**config.mk**
```make
export PLATFORM = asap7
export DESIGN_NAME = mmu2_translator
export DESIGN_NICKNAME = d
export VERILOG_FILES = /design/src/rtl/mmu2_translator.sv
export SDC_FILE = /design/constraint.sdc
export NUM_CORES = 1
export LEC_CHECK = 0
export BUFFER_PORTS_ARGS = -buffer_cell BUFx2_ASAP7_75t_R
export CAP_MARGIN = 20
export CORE_MARGIN = 1.2
export CORE_UTILIZATION = 61
export CORNER = BC
export DETAILED_ROUTE_END_ITERATION = 16
export GPL_ROUTABILITY_DRIVEN = 0
export HOLD_SLACK_MARGIN = 8.0
export PLACE_DENSITY = 0.93
export SETUP_SLACK_MARGIN = 2.0
export SLEW_MARGIN = 10
export SYNTH_ARGS = -nofsm -noshare
export SYNTH_HDL_FRONTEND = slang
export SYNTH_SLANG_ARGS = --single-unit
```
**constraint.sdc**
```tcl
# times in ps, capacitances in fF
create_clock -name iCLOCK -period 515 [get_ports iCLOCK]
set_input_delay 25.75 -clock iCLOCK [delete_from_list [all_inputs] [get_ports iCLOCK]]
set_output_delay 25.75 -clock iCLOCK [all_outputs]
set_load 0.5 [all_outputs]
```
**src/rtl/mmu2_translator.sv**
```systemverilog
// mmu2_translator
//   Virtual-to-physical address translator with a small fully-associative TLB
//   and a hardware page-table walker (one- or two-level tables).
//
//   Optional feature macro: MMU2_WRITE_PROTECT_EN
//     defined   -> the leaf PTE writable bit (bit1) is kept per TLB entry and a
//                  write request to a non-writable page faults (hit or walk).
//     undefined -> bit1 is ignored; writes never fault for permission.
//
// Ports
//   iCLOCK, inRESET        clock, asynchronous active-low reset
//   iFLUSH                 invalidate every TLB entry (one cycle later)
//   iREQ/iMODE/iPDT/iRW/iADDR
//                          request strobe, mode (0/3 bypass, 1 one-level,
//                          2 two-level), table base, write flag, virtual addr
//   oBUSY                  request is accepted only while this is low
//   oRESP_VALID/PADDR/FAULT one-cycle response strobe, physical addr, fault
//   oWALK_REQ/iWALK_LOCK/oWALK_ADDR/iWALK_VALID/iWALK_DATA
//                          page-table read port
module mmu2_translator #(
  parameter int TLB_DEPTH = 8,
  parameter int PAGE_BITS = 14,
  parameter int IDX2_BITS = 9
) (
  input  logic        iCLOCK,
  input  logic        inRESET,
  input  logic        iFLUSH,
  input  logic        iREQ,
  input  logic [1:0]  iMODE,
  input  logic [31:0] iPDT,
  input  logic        iRW,
  input  logic [31:0] iADDR,
  output logic        oBUSY,
  output logic        oRESP_VALID,
  output logic [31:0] oRESP_PADDR,
  output logic        oRESP_FAULT,
  output logic        oWALK_REQ,
  input  logic        iWALK_LOCK,
  output logic [31:0] oWALK_ADDR,
  input  logic        iWALK_VALID,
  input  logic [31:0] iWALK_DATA
);

  localparam int VPN_BITS  = 32 - PAGE_BITS;
  localparam int IDX1_BITS = 32 - PAGE_BITS - IDX2_BITS;
  localparam int PTR_BITS  = $clog2(TLB_DEPTH);

  typedef enum logic [2:0] {
    IDLE,
    L1_REQ,
    L1_WAIT,
    L2_REQ,
    L2_WAIT,
    RESP
  } state_t;

  state_t                state;
  logic                  busy_q;
  logic                  resp_valid;
  logic                  resp_fault;
  logic [31:0]           resp_paddr;
  logic                  walk_req;
  logic [31:0]           walk_addr;
  logic                  two_level;
  logic [31:0]           addr_q;
  logic                  flush_seen;

  logic [TLB_DEPTH-1:0]  tlb_valid;
  logic [VPN_BITS-1:0]   tlb_vpn   [TLB_DEPTH];
  logic [VPN_BITS-1:0]   tlb_frame [TLB_DEPTH];
  logic [PTR_BITS-1:0]   fill_ptr;

`ifdef MMU2_WRITE_PROTECT_EN
  logic [TLB_DEPTH-1:0]  tlb_wr;
  logic                  rw_q;
  logic                  hit_wr;
`endif

  logic                  accept;
  logic                  bypass;
  logic                  hit;
  logic [VPN_BITS-1:0]   hit_frame;
  logic                  hit_deny;
  logic                  walk_deny;
  logic                  walk_fault;
  logic                  leaf_now;
  logic [31:0]           leaf_paddr;
  logic [31:0]           l1_index;
  logic [31:0]           l1_addr;
  logic [31:0]           l2_index;
  logic [31:0]           l2_addr;
  logic                  unused_inputs;

  // A flush in the same cycle blocks acceptance because it raises oBUSY.
  assign accept = iREQ && (state == IDLE) && !iFLUSH;
  assign bypass = (iMODE == 2'd0) || (iMODE == 2'd3);

  // Table addresses are formed from the page-aligned base plus a word index.
  assign l1_index = (iMODE == 2'd2)
                    ? {{(32 - IDX1_BITS){1'b0}}, iADDR[31:PAGE_BITS+IDX2_BITS]}
                    : {{PAGE_BITS{1'b0}}, iADDR[31:PAGE_BITS]};
  assign l1_addr  = {iPDT[31:PAGE_BITS], {PAGE_BITS{1'b0}}} + (l1_index << 2);
  assign l2_index = {{(32 - IDX2_BITS){1'b0}}, addr_q[PAGE_BITS+IDX2_BITS-1:PAGE_BITS]};
  assign l2_addr  = {iWALK_DATA[31:PAGE_BITS], {PAGE_BITS{1'b0}}} + (l2_index << 2);

  // Fully-associative lookup on the incoming VPN; fills never duplicate a VPN.
  always_comb begin
    hit       = 1'b0;
    hit_frame = '0;
`ifdef MMU2_WRITE_PROTECT_EN
    hit_wr    = 1'b0;
`endif
    for (int i = 0; i < TLB_DEPTH; i++) begin
      if (tlb_valid[i] && (tlb_vpn[i] == iADDR[31:PAGE_BITS])) begin
        hit       = 1'b1;
        hit_frame = tlb_frame[i];
`ifdef MMU2_WRITE_PROTECT_EN
        hit_wr    = tlb_wr[i];
`endif
      end
    end
  end

`ifdef MMU2_WRITE_PROTECT_EN
  assign hit_deny      = iRW & ~hit_wr;
  assign walk_deny     = rw_q & ~iWALK_DATA[1];
  assign unused_inputs = ^{iPDT[PAGE_BITS-1:0], iWALK_DATA[PAGE_BITS-1:2]};
`else
  assign hit_deny      = 1'b0;
  assign walk_deny     = 1'b0;
  assign unused_inputs = ^{iPDT[PAGE_BITS-1:0], iWALK_DATA[PAGE_BITS-1:1], iRW};
`endif

  // The walk ends on an invalid L1 entry, on the L1 entry of a one-level
  // table, or on any L2 entry; the returned PTE is then the leaf.
  always_comb begin
    leaf_now = 1'b0;
    if (iWALK_VALID) begin
      if (state == L1_WAIT) begin
        leaf_now = !two_level || !iWALK_DATA[0];
      end else if (state == L2_WAIT) begin
        leaf_now = 1'b1;
      end
    end
  end

  assign walk_fault = ~iWALK_DATA[0] | walk_deny;
  assign leaf_paddr = walk_fault ? 32'd0
                                 : {iWALK_DATA[31:PAGE_BITS], addr_q[PAGE_BITS-1:0]};

  always_ff @(posedge iCLOCK or negedge inRESET) begin
    if (!inRESET) begin
      state      <= IDLE;
      busy_q     <= 1'b0;
      resp_valid <= 1'b0;
      resp_fault <= 1'b0;
      resp_paddr <= '0;
      walk_req   <= 1'b0;
      walk_addr  <= '0;
      two_level  <= 1'b0;
      addr_q     <= '0;
      flush_seen <= 1'b0;
      tlb_valid  <= '0;
      fill_ptr   <= '0;
      for (int i = 0; i < TLB_DEPTH; i++) begin
        tlb_vpn[i]   <= '0;
        tlb_frame[i] <= '0;
      end
`ifdef MMU2_WRITE_PROTECT_EN
      tlb_wr     <= '0;
      rw_q       <= 1'b0;
`endif
    end else begin
      resp_valid <= 1'b0;
      case (state)
        IDLE: begin
          if (accept) begin
            addr_q     <= iADDR;
            two_level  <= (iMODE == 2'd2);
            flush_seen <= 1'b0;
`ifdef MMU2_WRITE_PROTECT_EN
            rw_q       <= iRW;
`endif
            if (bypass) begin
              resp_valid <= 1'b1;
              resp_fault <= 1'b0;
              resp_paddr <= iADDR;
            end else if (hit) begin
              resp_valid <= 1'b1;
              resp_fault <= hit_deny;
              resp_paddr <= hit_deny ? 32'd0 : {hit_frame, iADDR[PAGE_BITS-1:0]};
            end else begin
              state     <= L1_REQ;
              busy_q    <= 1'b1;
              walk_req  <= 1'b1;
              walk_addr <= l1_addr;
            end
          end
        end
        // Request and address are held untouched while the port is locked.
        L1_REQ, L2_REQ: begin
          if (!iWALK_LOCK) begin
            state    <= (state == L1_REQ) ? L1_WAIT : L2_WAIT;
            walk_req <= 1'b0;
          end
        end
        L1_WAIT, L2_WAIT: begin
          if (leaf_now) begin
            state      <= RESP;
            resp_valid <= 1'b1;
            resp_fault <= walk_fault;
            resp_paddr <= leaf_paddr;
            if (!walk_fault && !flush_seen) begin
              tlb_valid[fill_ptr] <= 1'b1;
              tlb_vpn[fill_ptr]   <= addr_q[31:PAGE_BITS];
              tlb_frame[fill_ptr] <= iWALK_DATA[31:PAGE_BITS];
`ifdef MMU2_WRITE_PROTECT_EN
              tlb_wr[fill_ptr]    <= iWALK_DATA[1];
`endif
              fill_ptr <= (fill_ptr == PTR_BITS'(TLB_DEPTH - 1)) ? '0 : fill_ptr + 1'b1;
            end
          end else if (iWALK_VALID) begin
            state     <= L2_REQ;
            walk_req  <= 1'b1;
            walk_addr <= l2_addr;
          end
        end
        RESP: begin
          state  <= IDLE;
          busy_q <= 1'b0;
        end
        default: begin
          state <= IDLE;
        end
      endcase

      // Flush overrides any fill in the same cycle and taints a walk in flight.
      if (iFLUSH) begin
        flush_seen <= 1'b1;
        tlb_valid  <= '0;
        fill_ptr   <= '0;
      end
    end
  end

  assign oBUSY       = inRESET & (busy_q | iFLUSH);
  assign oRESP_VALID = resp_valid;
  assign oRESP_PADDR = resp_paddr;
  assign oRESP_FAULT = resp_fault;
  assign oWALK_REQ   = walk_req;
  assign oWALK_ADDR  = walk_addr;

endmodule

```
Yosys cells after proc, flatten, opt, wreduce, memory -nomap -nowiden
Index checks and enable logic that the tools add are counted.

Register bits: 404. Bits in latches: 0. Memory bits (writable): 0. ROM bits: 0. Bits of input ports: 105. Output and inout bits: 68. Word-level logic and storage cells: 181. Memories kept: 0.

Add/subtract/negate cells: 3. Multipliers: 0. Divide/modulo/power cells: 0. Magnitude comparators: 4. Equal/unequal tests: 25. Shift-type cells: 0. Muxes and demuxes: 76. Bitwise logic cells: 5. Reduce and logical (&&, ||, !) cells: 40.

Operators with widths (count): $mux 32 (10); $bwmux 144 (2); $mux 18 (10); $eq 18x18->1 (8); $pmux 32 s2 (2); $demux 18 s3 (1); $mux 3 (12); $add 32x11->32 (1); $add 32x20->32 (1); $mux 8 (4); $mux 1 (29); $ne 2x2->1 const B (7); $reduce_bool 2->1 (7); $logic_and 1x1->1 (13); $eq 3x3->1 const B (3); $pmux 3 s3 (1); $or 8x8->8 (1); $reduce_and 4->1 (2); $reduce_and 7->1 (1); $eq 3x2->1 const B (2); $ne 3x3->1 const B (2); $pmux 1 s2 (3); $reduce_and 3->1 (2); $reduce_and 6->1 (1); other kinds (21) (28).

Logic depth before layout (Yosys ltp)
Gate-level depths: netlist (run 1).

Depth in word-level cells: 14. Mapped depth: 21. Depth with buffers taken out: 19.

Least setup slack after synthesis (run 1)
No wires, ideal clock.

Kind: input-to-reg. From: input port iMODE[0]. To: register walk_addr[31], in the netlist oWALK_ADDR[31]. Setup time: 14.7 ps. Arrival time: 476.3 ps. Required time: 500.3 ps. Slack: 24.0 ps. Cell stages on the path: 21. Path buffers: 2. Path through: INVx1 -> NAND2x1 -> BUFx2 -> BUFx2 -> NAND2x1 -> FAx1 -> OA22x2 -> AO22x1 -> AO32x1 -> FAx1 -> FAx1 -> AND4x1 -> AND2x2 -> AND3x1 -> AND2x2 -> AND3x1 -> AND3x1 -> XNOR2x2 -> NAND2x1 -> OA211x2 -> AO21x1.

Word-level cells in the longest chain between the ends: 7. Elaborated cells between the ends (all ways): 12. Classes of those cells: add/sub: 1; eq/ne: 3; mux: 5; reduce/logical: 3.

RTL lines: from (decl) (line 29) `input logic [1:0] iMODE,`; $eq 2x2->1 (line 99) `assign l1_index = (iMODE == 2'd2)`; $mux 18 (line 100) `? {{(32 - IDX1_BITS){1'b0}}, iADDR[31:PAGE_BITS+IDX2_BITS]}`; $add 32x20->32 (line 102) `assign l1_addr = {iPDT[31:PAGE_BITS], {PAGE_BITS{1'b0}}} + (l1_index << 2);`; $mux 32 (line 188) `end else if (hit) begin`; $mux 32 (line 184) `if (bypass) begin`; $mux 32 (line 177) `if (accept) begin`; $pmux 32 s2 (line 175) `case (state)`; to (signal assigned) (line 196) `walk_addr <= l1_addr;`; to (signal assigned) (line 225) `walk_addr <= l2_addr;`; to (decl) (line 63) `logic [31:0] walk_addr;`.

Parallel ways exist; a longest one is shown, timed or not. The select of a mux whose other input is x is not followed. A chain may end at the register's enable or synchronous reset.

Worst setup path in the final report (run 1)
From: register state[2]. To: register tlb_frame[28] (netlist bit).

Word-level cells in the longest chain between the ends: 5. Elaborated cells between the ends (all ways): 7. Classes of those cells: eq/ne: 2; mux: 3; reduce/logical: 2.

RTL lines: from (decl) (line 57) `state_t state;`; from (signal assigned) (line 203) `state <= (state == L1_REQ) ? L1_WAIT : L2_WAIT;`; $eq 3x3->1 (line 141, 175); $mux 1 (line 141) `end else if (state == L2_WAIT) begin`; $mux 1 (line 139) `if (state == L1_WAIT) begin`; $mux 1 (line 138) `if (iWALK_VALID) begin`; $reduce_and 3->1 (no line) (*); to (signal, indexed assignment) (line 216) `tlb_frame[fill_ptr] <= iWALK_DATA[31:PAGE_BITS];`; to (decl) (line 70) `logic [VPN_BITS-1:0] tlb_frame [TLB_DEPTH];`.

Mark *: on every way between the ends. The rest lies on a longest branch, timed or not.

==> summary.txt, run 1 <==
CTS
  – Worst-path clk slew: approximately 20 ps
  – Root buf cell: BUFx8
  – Num CTS Buffers: 21
  – Clock Latency Late Sink: a little over 70 ps
  – H-tree Lvls: 1
  – Clock sinks: ~400
  – CTS tree: built
  – Clk buf depth: 3

Routing
  – Post-Route WL: 8.00 mm
  – Drt first-iter violations: 822
  – # DRC: 0
  – Remaining antenna violation count: 0
  – Vias: 23.5k
  – Length of the first detailed-routing pass in iterations: 4
  – Post-DR wirelength/cell: between 2 and 3 um
  – Vias/cell: 8.27

Worst setup path
  – Worst R2R Setup Slack: between 80 and 90 ps
  – Max incr delay on CP: 72 ps
  – CP Capture Type: register
  – Reg-to-Reg Start: state[2]
  – Most used cell, CP: AND2x2
  – Reg2reg path depth: 9
  – Crit path launch type: register
  – CP max FO: 40
  – CP required: 578 ps
  – Crit path cell chain: INVx1 > AND2x2 > OA21x2 > AND4x1 > AND3x1 > AND2x2 > NOR2x1 > AO21x1 > BUFx2
  – Setup CP Type: reg -> reg
  – Critical-path top delay cell: AND2x2
  – RR Endpoint: tlb_frame[28]
  – Data arrival time of the critical path: 493 ps

Timing
  – Total negative setup slack: 0 ps
  – Relative slew slack: 24.2%
  – Hold Violations, Final: 0
  – Minimum clock period: 430 ps
  – Fin crit share: ~83%
  – Worst Tran Pin Value: 243 ps
  – Min Hold Slack: about 9.0 ps
  – RSZ-0062 raised after global routing: no
  – Fmax: about 2300 MHz
  – Final slew viol count: 0
  – Worst Skew: just under 9 ps
  – Setup violations, final: 0

Cells and area
  – Finished Cell Area: 358 sq um
  – N_diodes: 0
  – Fillers: 2030
  – Share of layout cells above drive strength 1: ~32%
  – Final Util: 70.5%
  – Commonest non-fill, non-tap cells in the layout: 402 x DFFASRHQNx1, 402 x TIEHIx1, 306 x BUFx2, 183 x AO21x1, 165 x AOI21x1
  – Final nets: ~2.8k
  – Layout area overhead: 13.4%

Die
  – # rows: 83
  – Die Area: 633 sq um
  – Die height: approximately 25 um
  – Core area: 508 sq um
  – I/O pins: 173
  – Die Width: 25.2 um
  – Initial Util: about 62%

Outcome
  – Status: complete, no violations

Worst hold path
  – Hold Path Origin: iADDR[16]
  – Hold path depth: 3
  – End point of the worst hold path: addr_q[16]
  – Worst hold path type: in -> reg

Synth
  – Synth area leaders: DFFASRHQNx1 48%, AOI21x1 6.1%, AO21x1 5.1%
  – Mapped Cells: 2091
  – Yosys warnings: 1
  – Seq cells post-synth: roughly 400
  – Dominant cell type by area after synthesis: DFFASRHQNx1
  – Mapped Avg Cell Area: approximately 0.15 sq um
  – Compound-Gate Fraction of Synth Area: 23.1%
  – XOR/XNOR share of the synthesized area: 5.19%
  – Simple-gate share of the synthesized area: 16.6%
  – Async set-reset flop share out of synthesis: 100%
  – Main combinational cell family by area after synthesis: compound AO/OA/AOI/OAI gates
  – Adder-Cell Fraction of Synth Area: 0.258%
  – Yosys top cell area share: between 40% and 50%
  – Netlist cell types: 44
  – Cell area after synthesis: 316 sq um
  – Ys flop type: DFFASRHQNx1
  – Seq/Total Area, Yosys: 48.2%

Global route
  – Grt ovf: 0
  – Pin count of the biggest net entering global routing: 138
  – Overall Global Routing Usage: 14.8%
  – First-pass GRT wire length: 12.0 mm
  – Vias in the first global route: 20.9k

Pwr
  – Pwr Total: 3550 uW
  – Leakage: 0.205 uW
  – Max IR drop VDD: 4.94 mV
  – Pwr per Cell Area: 9910 mW/mm^2

Placement
  – Final HPWL DP: 5.01 mm
  – Port Buf Inserts: 142
  – Placed Instance Area: 337 sq um

Job
  – Max cap viols: 0
==> where the power goes <==
group | switching [uW] | internal, uW
Combinational | 560 | 558
Sequential | 261 | 1340
Clock | 425 | 410
Total | 1250 | 2310
==> cells in the mapped netlist, drive strengths merged (2+ instances only) <==
master,n
AND2,94
AND3,111
AND4,13
AND5,6
AO21,183
AO22,10
AO221,25
AO222,2
AOI21,165
AOI22,6
BUF,196
DFFASRHQN,402
FA,4
INV,130
NAND2,101
NAND3,2
NOR2,141
OA21,154
OA211,65
OA22,21
OAI21,26
OAI22,8
OR2,23
OR3,62
OR4,23
OR5,8
XNOR2,72
XOR2,30
==> cell families after synthesis <==
logic type	Yosys count
AOI/OAI and AO/OA	670
other	2
and+or+nand+nor	585
buffers and inverters	326
adders and majority gates	4
DFF	402
xor gates and xnor gates	102
==> cell type report <==
cell class / count / area [sq um] / area share, %
sequential: 402 / 152 / 42.5
multi-input combinational: 1361 / 143 / 39.9
timing repair buffer: 340 / 26.3 / 7.34
tie: 404 / 17.7 / 4.93
clock buffer: 27 / 7.30 / 2.04
inverter: 130 / 5.72 / 1.60
tap: 166 / 4.84 / 1.35
clock inverter: 10 / 1.08 / 0.301
==> flip-flops by register name, indices dropped and copies added, names as in the netlist <==
register     flops
tlb_frame      144
tlb_vpn        144
addr_q          32
oRESP_PADDR     32
oWALK_ADDR      30
tlb_valid        8
fill_ptr         3
state            3
busy_q           1
flush_seen       1
oRESP_FAULT      1
oRESP_VALID      1
oWALK_REQ        1
two_level        1
==> per-layer routing <==
layer	track usage [%]	vias to the layer above	wire, um
M7	0	-	0
M3	32.5	2691	4180
M2	32.6	12700	2070
M5	3.44	4	313
M1	-	7812	-
M4	3.72	262	1440
M6	0	0	0
==> worst max path at each step <==
stage	cells past startpoint	from	to	slack [ps]
after floorplan	21	iMODE[0]	oWALK_ADDR[31]	24
after global placement	19	iMODE[1]	oWALK_ADDR[31]	38
after detailed placement	19	iMODE[1]	oWALK_ADDR[31]	38
after CTS	19	iMODE[1]	oWALK_ADDR[31]	109
after global routing	9	state[2]	tlb_frame[27]	86
final	9	state[2]	tlb_frame[28]	85
==> stage by stage <==
stage | instances | worst slack, ps
floorplan | 2493 | 24.0
detailed placement | 2637 | 38.2
global route | 2840 | 86.3
finish | 2840 | 85.4
global placement | 2635 | 38.1
CTS | 2838 | 109
==> repair_timing <==
action,4_1_cts,5_1_grt
endpoints found under the setup margin,0,0
hold endpoints to repair,317,0
hold buffers,164,0
resized for setup,0,0
setup buffers,0,0
==> worst max-delay path: cells and delay by family, from the launching register on <==
family          cells  cell delay (ps)
buf+inv             2               41
flops               1               65
simple gates        5              228
compound gates      2               51
(Power assumes the default switching activity.)
==> run 2, diff against run 1 <==
==> constraint.sdc (replaced) <==
# times in ps, capacitances in fF
create_clock -name iCLOCK -period 400 [get_ports iCLOCK]
set_input_delay 20 -clock iCLOCK [delete_from_list [all_inputs] [get_ports iCLOCK]]
set_output_delay 20 -clock iCLOCK [all_outputs]
set_load 0.5 [all_outputs]
==> summary.txt, run 2 (synthesis gave the netlist of run 1 again) <==
Timing
  – Minimum clock period: 385 ps (was 430 ps)
  – Setup violations, final: 0 (unchanged)
  – Min Hold Slack: 6.21 ps (was 9.04 ps)
  – Hold Violations, Final: 0 (unchanged)
  – Worst Tran Pin Value: 295 ps (was 243 ps)
  – Final slew viol count: 0 (unchanged)
  – Fmax: 2600 MHz (was 2330 MHz)
  – Fin crit share: 96.3% (was 83.4%)
  – Worst Skew: 8.71 ps (was 8.94 ps)
  – RSZ-0062 raised after global routing: no (unchanged)
  – Relative slew slack: 7.87% (was 24.2%)

Routing
  – Vias: 23.9k (was 23.5k)
  – Drt first-iter violations: 876 (was 822)
  – Post-Route WL: 8.19 mm (was 8.00 mm)
  – Vias/cell: 8.24 (was 8.27)
  – WL M3: 4.31 mm (was 4.18 mm)
  – Routed length on M4: 1.46 mm (was 1.44 mm)
  – M2 WL: 2.10 mm (was 2.07 mm)
  – Post-DR wirelength/cell: 2.82 um (about the same)
  – Length of the first detailed-routing pass in iterations: 4 (unchanged)
  – Remaining antenna violation count: 0 (unchanged)
  – # DRC: 0 (unchanged)

Die
  – Die height: 25.2 um (unchanged)
  – Die Width: 25.2 um (unchanged)
  – # rows: 83 (unchanged)
  – Die Area: 633 sq um (unchanged)
  – Core area: 508 sq um (unchanged)
  – I/O pins: 173 (unchanged)
  – Initial Util: 62.2% (unchanged)

Cells and area
  – N_diodes: 0 (unchanged)
  – Final nets: 2831 (was 2769)
  – Finished Cell Area: 364 sq um (was 358 sq um)
  – Commonest non-fill, non-tap cells in the layout: 402 x DFFASRHQNx1, 402 x TIEHIx1, 353 x BUFx2, 183 x AO21x1, 165 x AOI21x1 (was 402 x DFFASRHQNx1, 402 x TIEHIx1, 306 x BUFx2, 183 x AO21x1, 165 x AOI21x1)
  – Fillers: 1986 (was 2030)
  – Largest registers: tlb_frame: 144 flops, tlb_vpn: 144 flops (unchanged)
  – Layout area overhead: 15.1% (was 13.4%)
  – Share of layout cells above drive strength 1: 33.8% (was 32.0%)

Global route
  – Vias in the first global route: 21.3k (was 20.9k)
  – Grt ovf: 0 (unchanged)
  – First-pass GRT wire length: 12.3 mm (was 12.0 mm)
  – Pin count of the biggest net entering global routing: 112 (was 138)
  – Overall Global Routing Usage: 15.2% (was 14.8%)

CTS
  – Clock sinks: 402 (unchanged)
  – Clk buf depth: 3 (unchanged)
  – H-tree Lvls: 1 (unchanged)
  – Post-CTS Setup Bufs: 0 (unchanged)
  – Worst-path clk slew: 16 ps (was 20 ps)
  – Num CTS Buffers: 21 (unchanged)
  – CTS tree: built (unchanged)
  – Clock Latency Late Sink: 73 ps (was 72 ps)
  – Root buf cell: BUFx8 (unchanged)
  – Post-CTS Hold Buffers: 205 (was 164)

Pwr
  – Pwr per Cell Area: 12700 mW/mm^2 (was 9910 mW/mm^2)
  – Max IR drop VDD: 6.29 mV (was 4.94 mV)
  – Leakage: 0.210 uW (was 0.205 uW)

Worst hold path
  – Worst hold path type: in -> async (was in -> reg)

Worst setup path
  – Worst R2R Setup Slack: 15 ps (was 85 ps)
  – Setup CP Type: reg -> reg (unchanged)
  – Critical-path top delay cell: DFFASRHQNx1 (was AND2x2)
  – Max incr delay on CP: 64 ps (was 72 ps)
  – Most used cell, CP: AND2x2 (unchanged)
  – Reg-to-Reg Start: state[2] (unchanged)
  – Critical path endpoint: tlb_frame[91] (was tlb_frame[28])
  – Data arrival time of the critical path: 452 ps (was 493 ps)
  – RR Endpoint: tlb_frame[91] (was tlb_frame[28])
  – CP max FO: 36 (was 40)
  – Crit path cell chain: INVx1 > AND2x2 > OA21x2 > AND4x1 > AND3x1 > AND2x2 > NOR2x1 > AO21x1 > BUFx2 (unchanged)
  – Reg2reg path depth: 9 (unchanged)
  – Crit path launch type: register (unchanged)
  – CP required: 467 ps (was 578 ps)
  – CP Capture Type: register (unchanged)
  – Origin of the worst setup path: state[2] (unchanged)

Placement
  – Placed Instance Area: 340 sq um (was 337 sq um)
  – Final HPWL DP: 5.08 mm (was 5.01 mm)
  – Port Buf Inserts: 142 (unchanged)

Job
  – Max cap viols: 0 (unchanged)

Outcome
  – Status: complete, no violations (unchanged)
## run 2: cell count changes in the layout (fill, tap and decap cells not counted), sizes merged
cell / delta
BUF: +66
INV: -5
## run 2: worst min path at each step
stage	cells after the start	to
2_1_floorplan	0	addr_q[0]
3_3_place_gp	1	oWALK_ADDR[28]
3_5_place_dp	1	oWALK_ADDR[29]
4_1_cts	6	addr_q[10]
5_1_grt	6	addr_q[6]
6_report	5	tlb_frame[143]
## run 2: layout make-up
type,count,area [sq um],area share (%)
sequential,402,152,41.9
multi-input combinational,1361,144,39.5
timing repair buffer,402,31.0,8.51
tie,404,17.7,4.86
clock buffer,31,7.81,2.15
inverter,130,5.82,1.60
tap,166,4.84,1.33
clock inverter,5,0.627,0.172
## run 2: through the flow
step / setup WS, ps / cells / total power, uW / TNS (ps) / utilization [%]
after floorplan: -25.0 / 2493 / 3080 / -31.8 / -
after global placement: -4.09 / 2656 / 3360 / -4.09 / 66.9
after detailed placement: -6.21 / 2656 / 3390 / -6.64 / 66.9
after CTS: 38.7 / 2897 / 4540 / 0 / 71.5
after global routing: 16.3 / 2901 / 4690 / 0 / 71.6
final: 14.8 / 2901 / 4600 / 0 / 71.6
## run 2: layer usage
metal	part of all wire, %	GRT usage [%]
M4	18	3.45
M3	53	33.5
M5	3.7	3.37
M7	0.18	0.246
M6	0.098	0.0193
M2	26	33.4
## run 2: worst max-delay path: cells and delay by family (launching register included)
family / cells / cell delay (ps)
AOI/OAI and AO/OA: 2 / 40
buffers and inverters: 2 / 41
DFF: 1 / 64
and+or+nand+nor: 5 / 194
## run 2: report_power, final
| group | leakage [uW] | internal, uW | switching [uW] |
|---|---|---|---|
| Combinational | 0.152 | 735 | 730 |
| Clock | 0.00799 | 551 | 529 |
| Sequential | 0.0501 | 1720 | 335 |
| Total | 0.210 | 3010 | 1590 |
==> run 3, diff against run 2 <==
--- a/config.mk
+++ b/config.mk
@@ -14,6 +14,7 @@
 export GPL_ROUTABILITY_DRIVEN = 0
 export HOLD_SLACK_MARGIN = 8.0
 export PLACE_DENSITY = 0.93
+export RECOVER_POWER = 50
 export SETUP_SLACK_MARGIN = 2.0
 export SLEW_MARGIN = 10
 export SYNTH_ARGS = -nofsm -noshare
==> summary.txt, run 3 (synthesis gave the netlist of run 1 again) <==
Timing
  – RSZ-0062 raised after global routing: no (unchanged)
  – Minimum clock period: 383 ps (was 385 ps)
  – Relative slew slack: -46.5% (was 7.87%)
  – Fmax: 2610 MHz (was 2600 MHz)
  – Setup violations, final: 0 (unchanged)
  – Fin crit share: 95.8% (was 96.3%)
  – Worst Skew: 9.19 ps (was 8.71 ps)
  – Hold Violations, Final: 0 (unchanged)
  – Worst Tran Pin Value: 469 ps (was 295 ps)
  – Final slew viol count: 112 (was 0)

Cells and area
  – Post-Layout Cell Count: 2901 (unchanged)
  – N_diodes: 0 (unchanged)
  – Final Util: 71.5% (was 71.6%)
  – Layout area overhead: 14.9% (was 15.1%)
  – Commonest non-fill, non-tap cells in the layout: 402 x DFFASRHQNx1, 402 x TIEHIx1, 359 x BUFx2, 183 x AO21x1, 165 x AOI21x1 (was 402 x DFFASRHQNx1, 402 x TIEHIx1, 353 x BUFx2, 183 x AO21x1, 165 x AOI21x1)
  – Finished Cell Area: 363 sq um (was 364 sq um)
  – Final nets: 2831 (unchanged)
  – Share of layout cells above drive strength 1: 33.8% (unchanged)
  – Largest registers: tlb_frame: 144 flops, tlb_vpn: 144 flops (unchanged)

CTS
  – Num CTS Buffers: 21 (unchanged)
  – H-tree Lvls: 1 (unchanged)
  – Worst-path clk slew: 17 ps (was 16 ps)
  – Clock sinks: 402 (unchanged)
  – CTS tree: built (unchanged)
  – Root buf cell: BUFx8 (unchanged)
  – Clock Latency Late Sink: 73 ps (about the same)
  – Clk buf depth: 3 (unchanged)

Die
  – Die Area: 633 sq um (unchanged)
  – I/O pins: 173 (unchanged)
  – Core area: 508 sq um (unchanged)
  – Die Width: 25.2 um (unchanged)
  – Die height: 25.2 um (unchanged)
  – # rows: 83 (unchanged)
  – Initial Util: 62.2% (unchanged)

Placement
  – Final HPWL DP: 5.08 mm (unchanged)
  – Placed Instance Area: 340 sq um (unchanged)
  – Port Buf Inserts: 142 (unchanged)
  – Post-Place Cells: 2656 (unchanged)

Routing
  – Drt first-iter violations: 813 (was 876)
  – # DRC: 0 (unchanged)
  – Vias: 23.9k (about the same)
  – Post-Route WL: 8.19 mm (unchanged)
  – Post-DR wirelength/cell: 2.82 um (unchanged)
  – Vias/cell: 8.24 (about the same)
  – Remaining antenna violation count: 0 (unchanged)
  – Length of the first detailed-routing pass in iterations: 5 (was 4)

Outcome
  – Status: finished with violations (was complete, no violations)
  – Failing checks: capacitance limit, slew limit

Worst hold path
  – Worst hold path type: in -> reg (was in -> async)
  – Hold Path Origin: iADDR[10]

Global route
  – Vias in the first global route: 21.3k (unchanged)
  – Overall Global Routing Usage: 15.2% (unchanged)
  – Grt ovf: 0 (unchanged)
  – First-pass GRT wire length: 12.3 mm (unchanged)
  – Pin count of the biggest net entering global routing: 112 (unchanged)

Worst setup path
  – Crit path launch type: register (unchanged)
  – Data arrival time of the critical path: 450 ps (was 452 ps)
  – CP Capture Type: register (unchanged)
  – Reg-to-Reg Start: state[2] (unchanged)
  – Setup CP Type: reg -> reg (unchanged)
  – CP required: 467 ps (about the same)
  – CP max FO: 36 (unchanged)
  – Origin of the worst setup path: state[2] (unchanged)

Pwr
  – Leakage: 0.210 uW (about the same)
  – Pwr per Cell Area: 12700 mW/mm^2 (about the same)
  – Max IR drop VDD: 6.30 mV (was 6.29 mV)

Job
  – Max cap viols: 1 (was 0)
==> run 3: changes by cell type in the layout (fill, tap and decap cells not counted) <==
cell / previous run / this run
BUFx2: 353 / 359
BUFx3: 39 / 38
BUFx8: 8 / 6
BUFx6f: 12 / 9
==> run 3: area by class of cell <==
cell class	instances	area, sq um
Sequential cell	402	152
Fill cell	1989	145
Multi-Input combinational cell	1361	144
Timing Repair Buffer	402	30.5
Tie cell	404	17.7
Clock buffer	31	7.81
Inverter	130	5.82
Tap cell	166	4.84
Clock inverter	5	0.627
==> run 3: metal layers <==
layer	vias to the layer above	GRT usage, %	wire, um
M1	7935	-	-
M2	12900	33.4	2110
M3	2747	33.5	4330
M4	302	3.45	1420
M5	4	3.37	305
M6	2	0.0193	6
M7	-	0.246	15
==> run 3: path summary, 6_finish.rpt <==
path                                 endpoint  slack, ps  depth (start not counted)
worst max-delay path            tlb_frame[91]         17                          9
worst min-delay path               addr_q[10]          9                          6
worst max register to register  tlb_frame[91]         17                          9
worst min register to register   tlb_valid[5]         40                          1
max in group asynchronous         tlb_vpn[60]        207                          5
min in group asynchronous         tlb_vpn[34]         37                          5
==> run 3: worst max-delay path, stage by stage, from the launching register on <==
cell,delay [ps]
DFFASRHQNx1,64
INVx1,27
AND2x2,22
OA21x2,20
AND4x1,43
AND3x1,50
AND2x2,61
NOR2x1,19
AO21x1,19
BUFx2,14
==> run 3: metrics by stage <==
| step | total power [uW] | worst slack (ps) | hold WS [ps] | TNS (ps) |
|---|---|---|---|---|
| final | 4610 | 16.9 | 9.34 | 0 |
| after global placement | 3360 | -4.09 | 36.1 | -4.09 |
| after floorplan | 3080 | -25.0 | 3.10 | -31.8 |
| after detailed placement | 3390 | -6.21 | 33.1 | -6.64 |
| after CTS | 4540 | 38.7 | 8.08 | 0 |
| after global routing | 4690 | 16.3 | 8.19 | 0 |
==> run 3: where the power goes <==
part	total (uW)	switching, uW	internal [uW]	leakage [uW]
registers	2060	335	1730	0.0501
clock network	1080	529	551	0.00799
logic	1460	729	734	0.151
==> run 3: what timing repair did <==
action | CTS | global route
setup buffers | 0 | 0
hold buffers | 205 | 4
endpoints found under the hold margin | 355 | 5
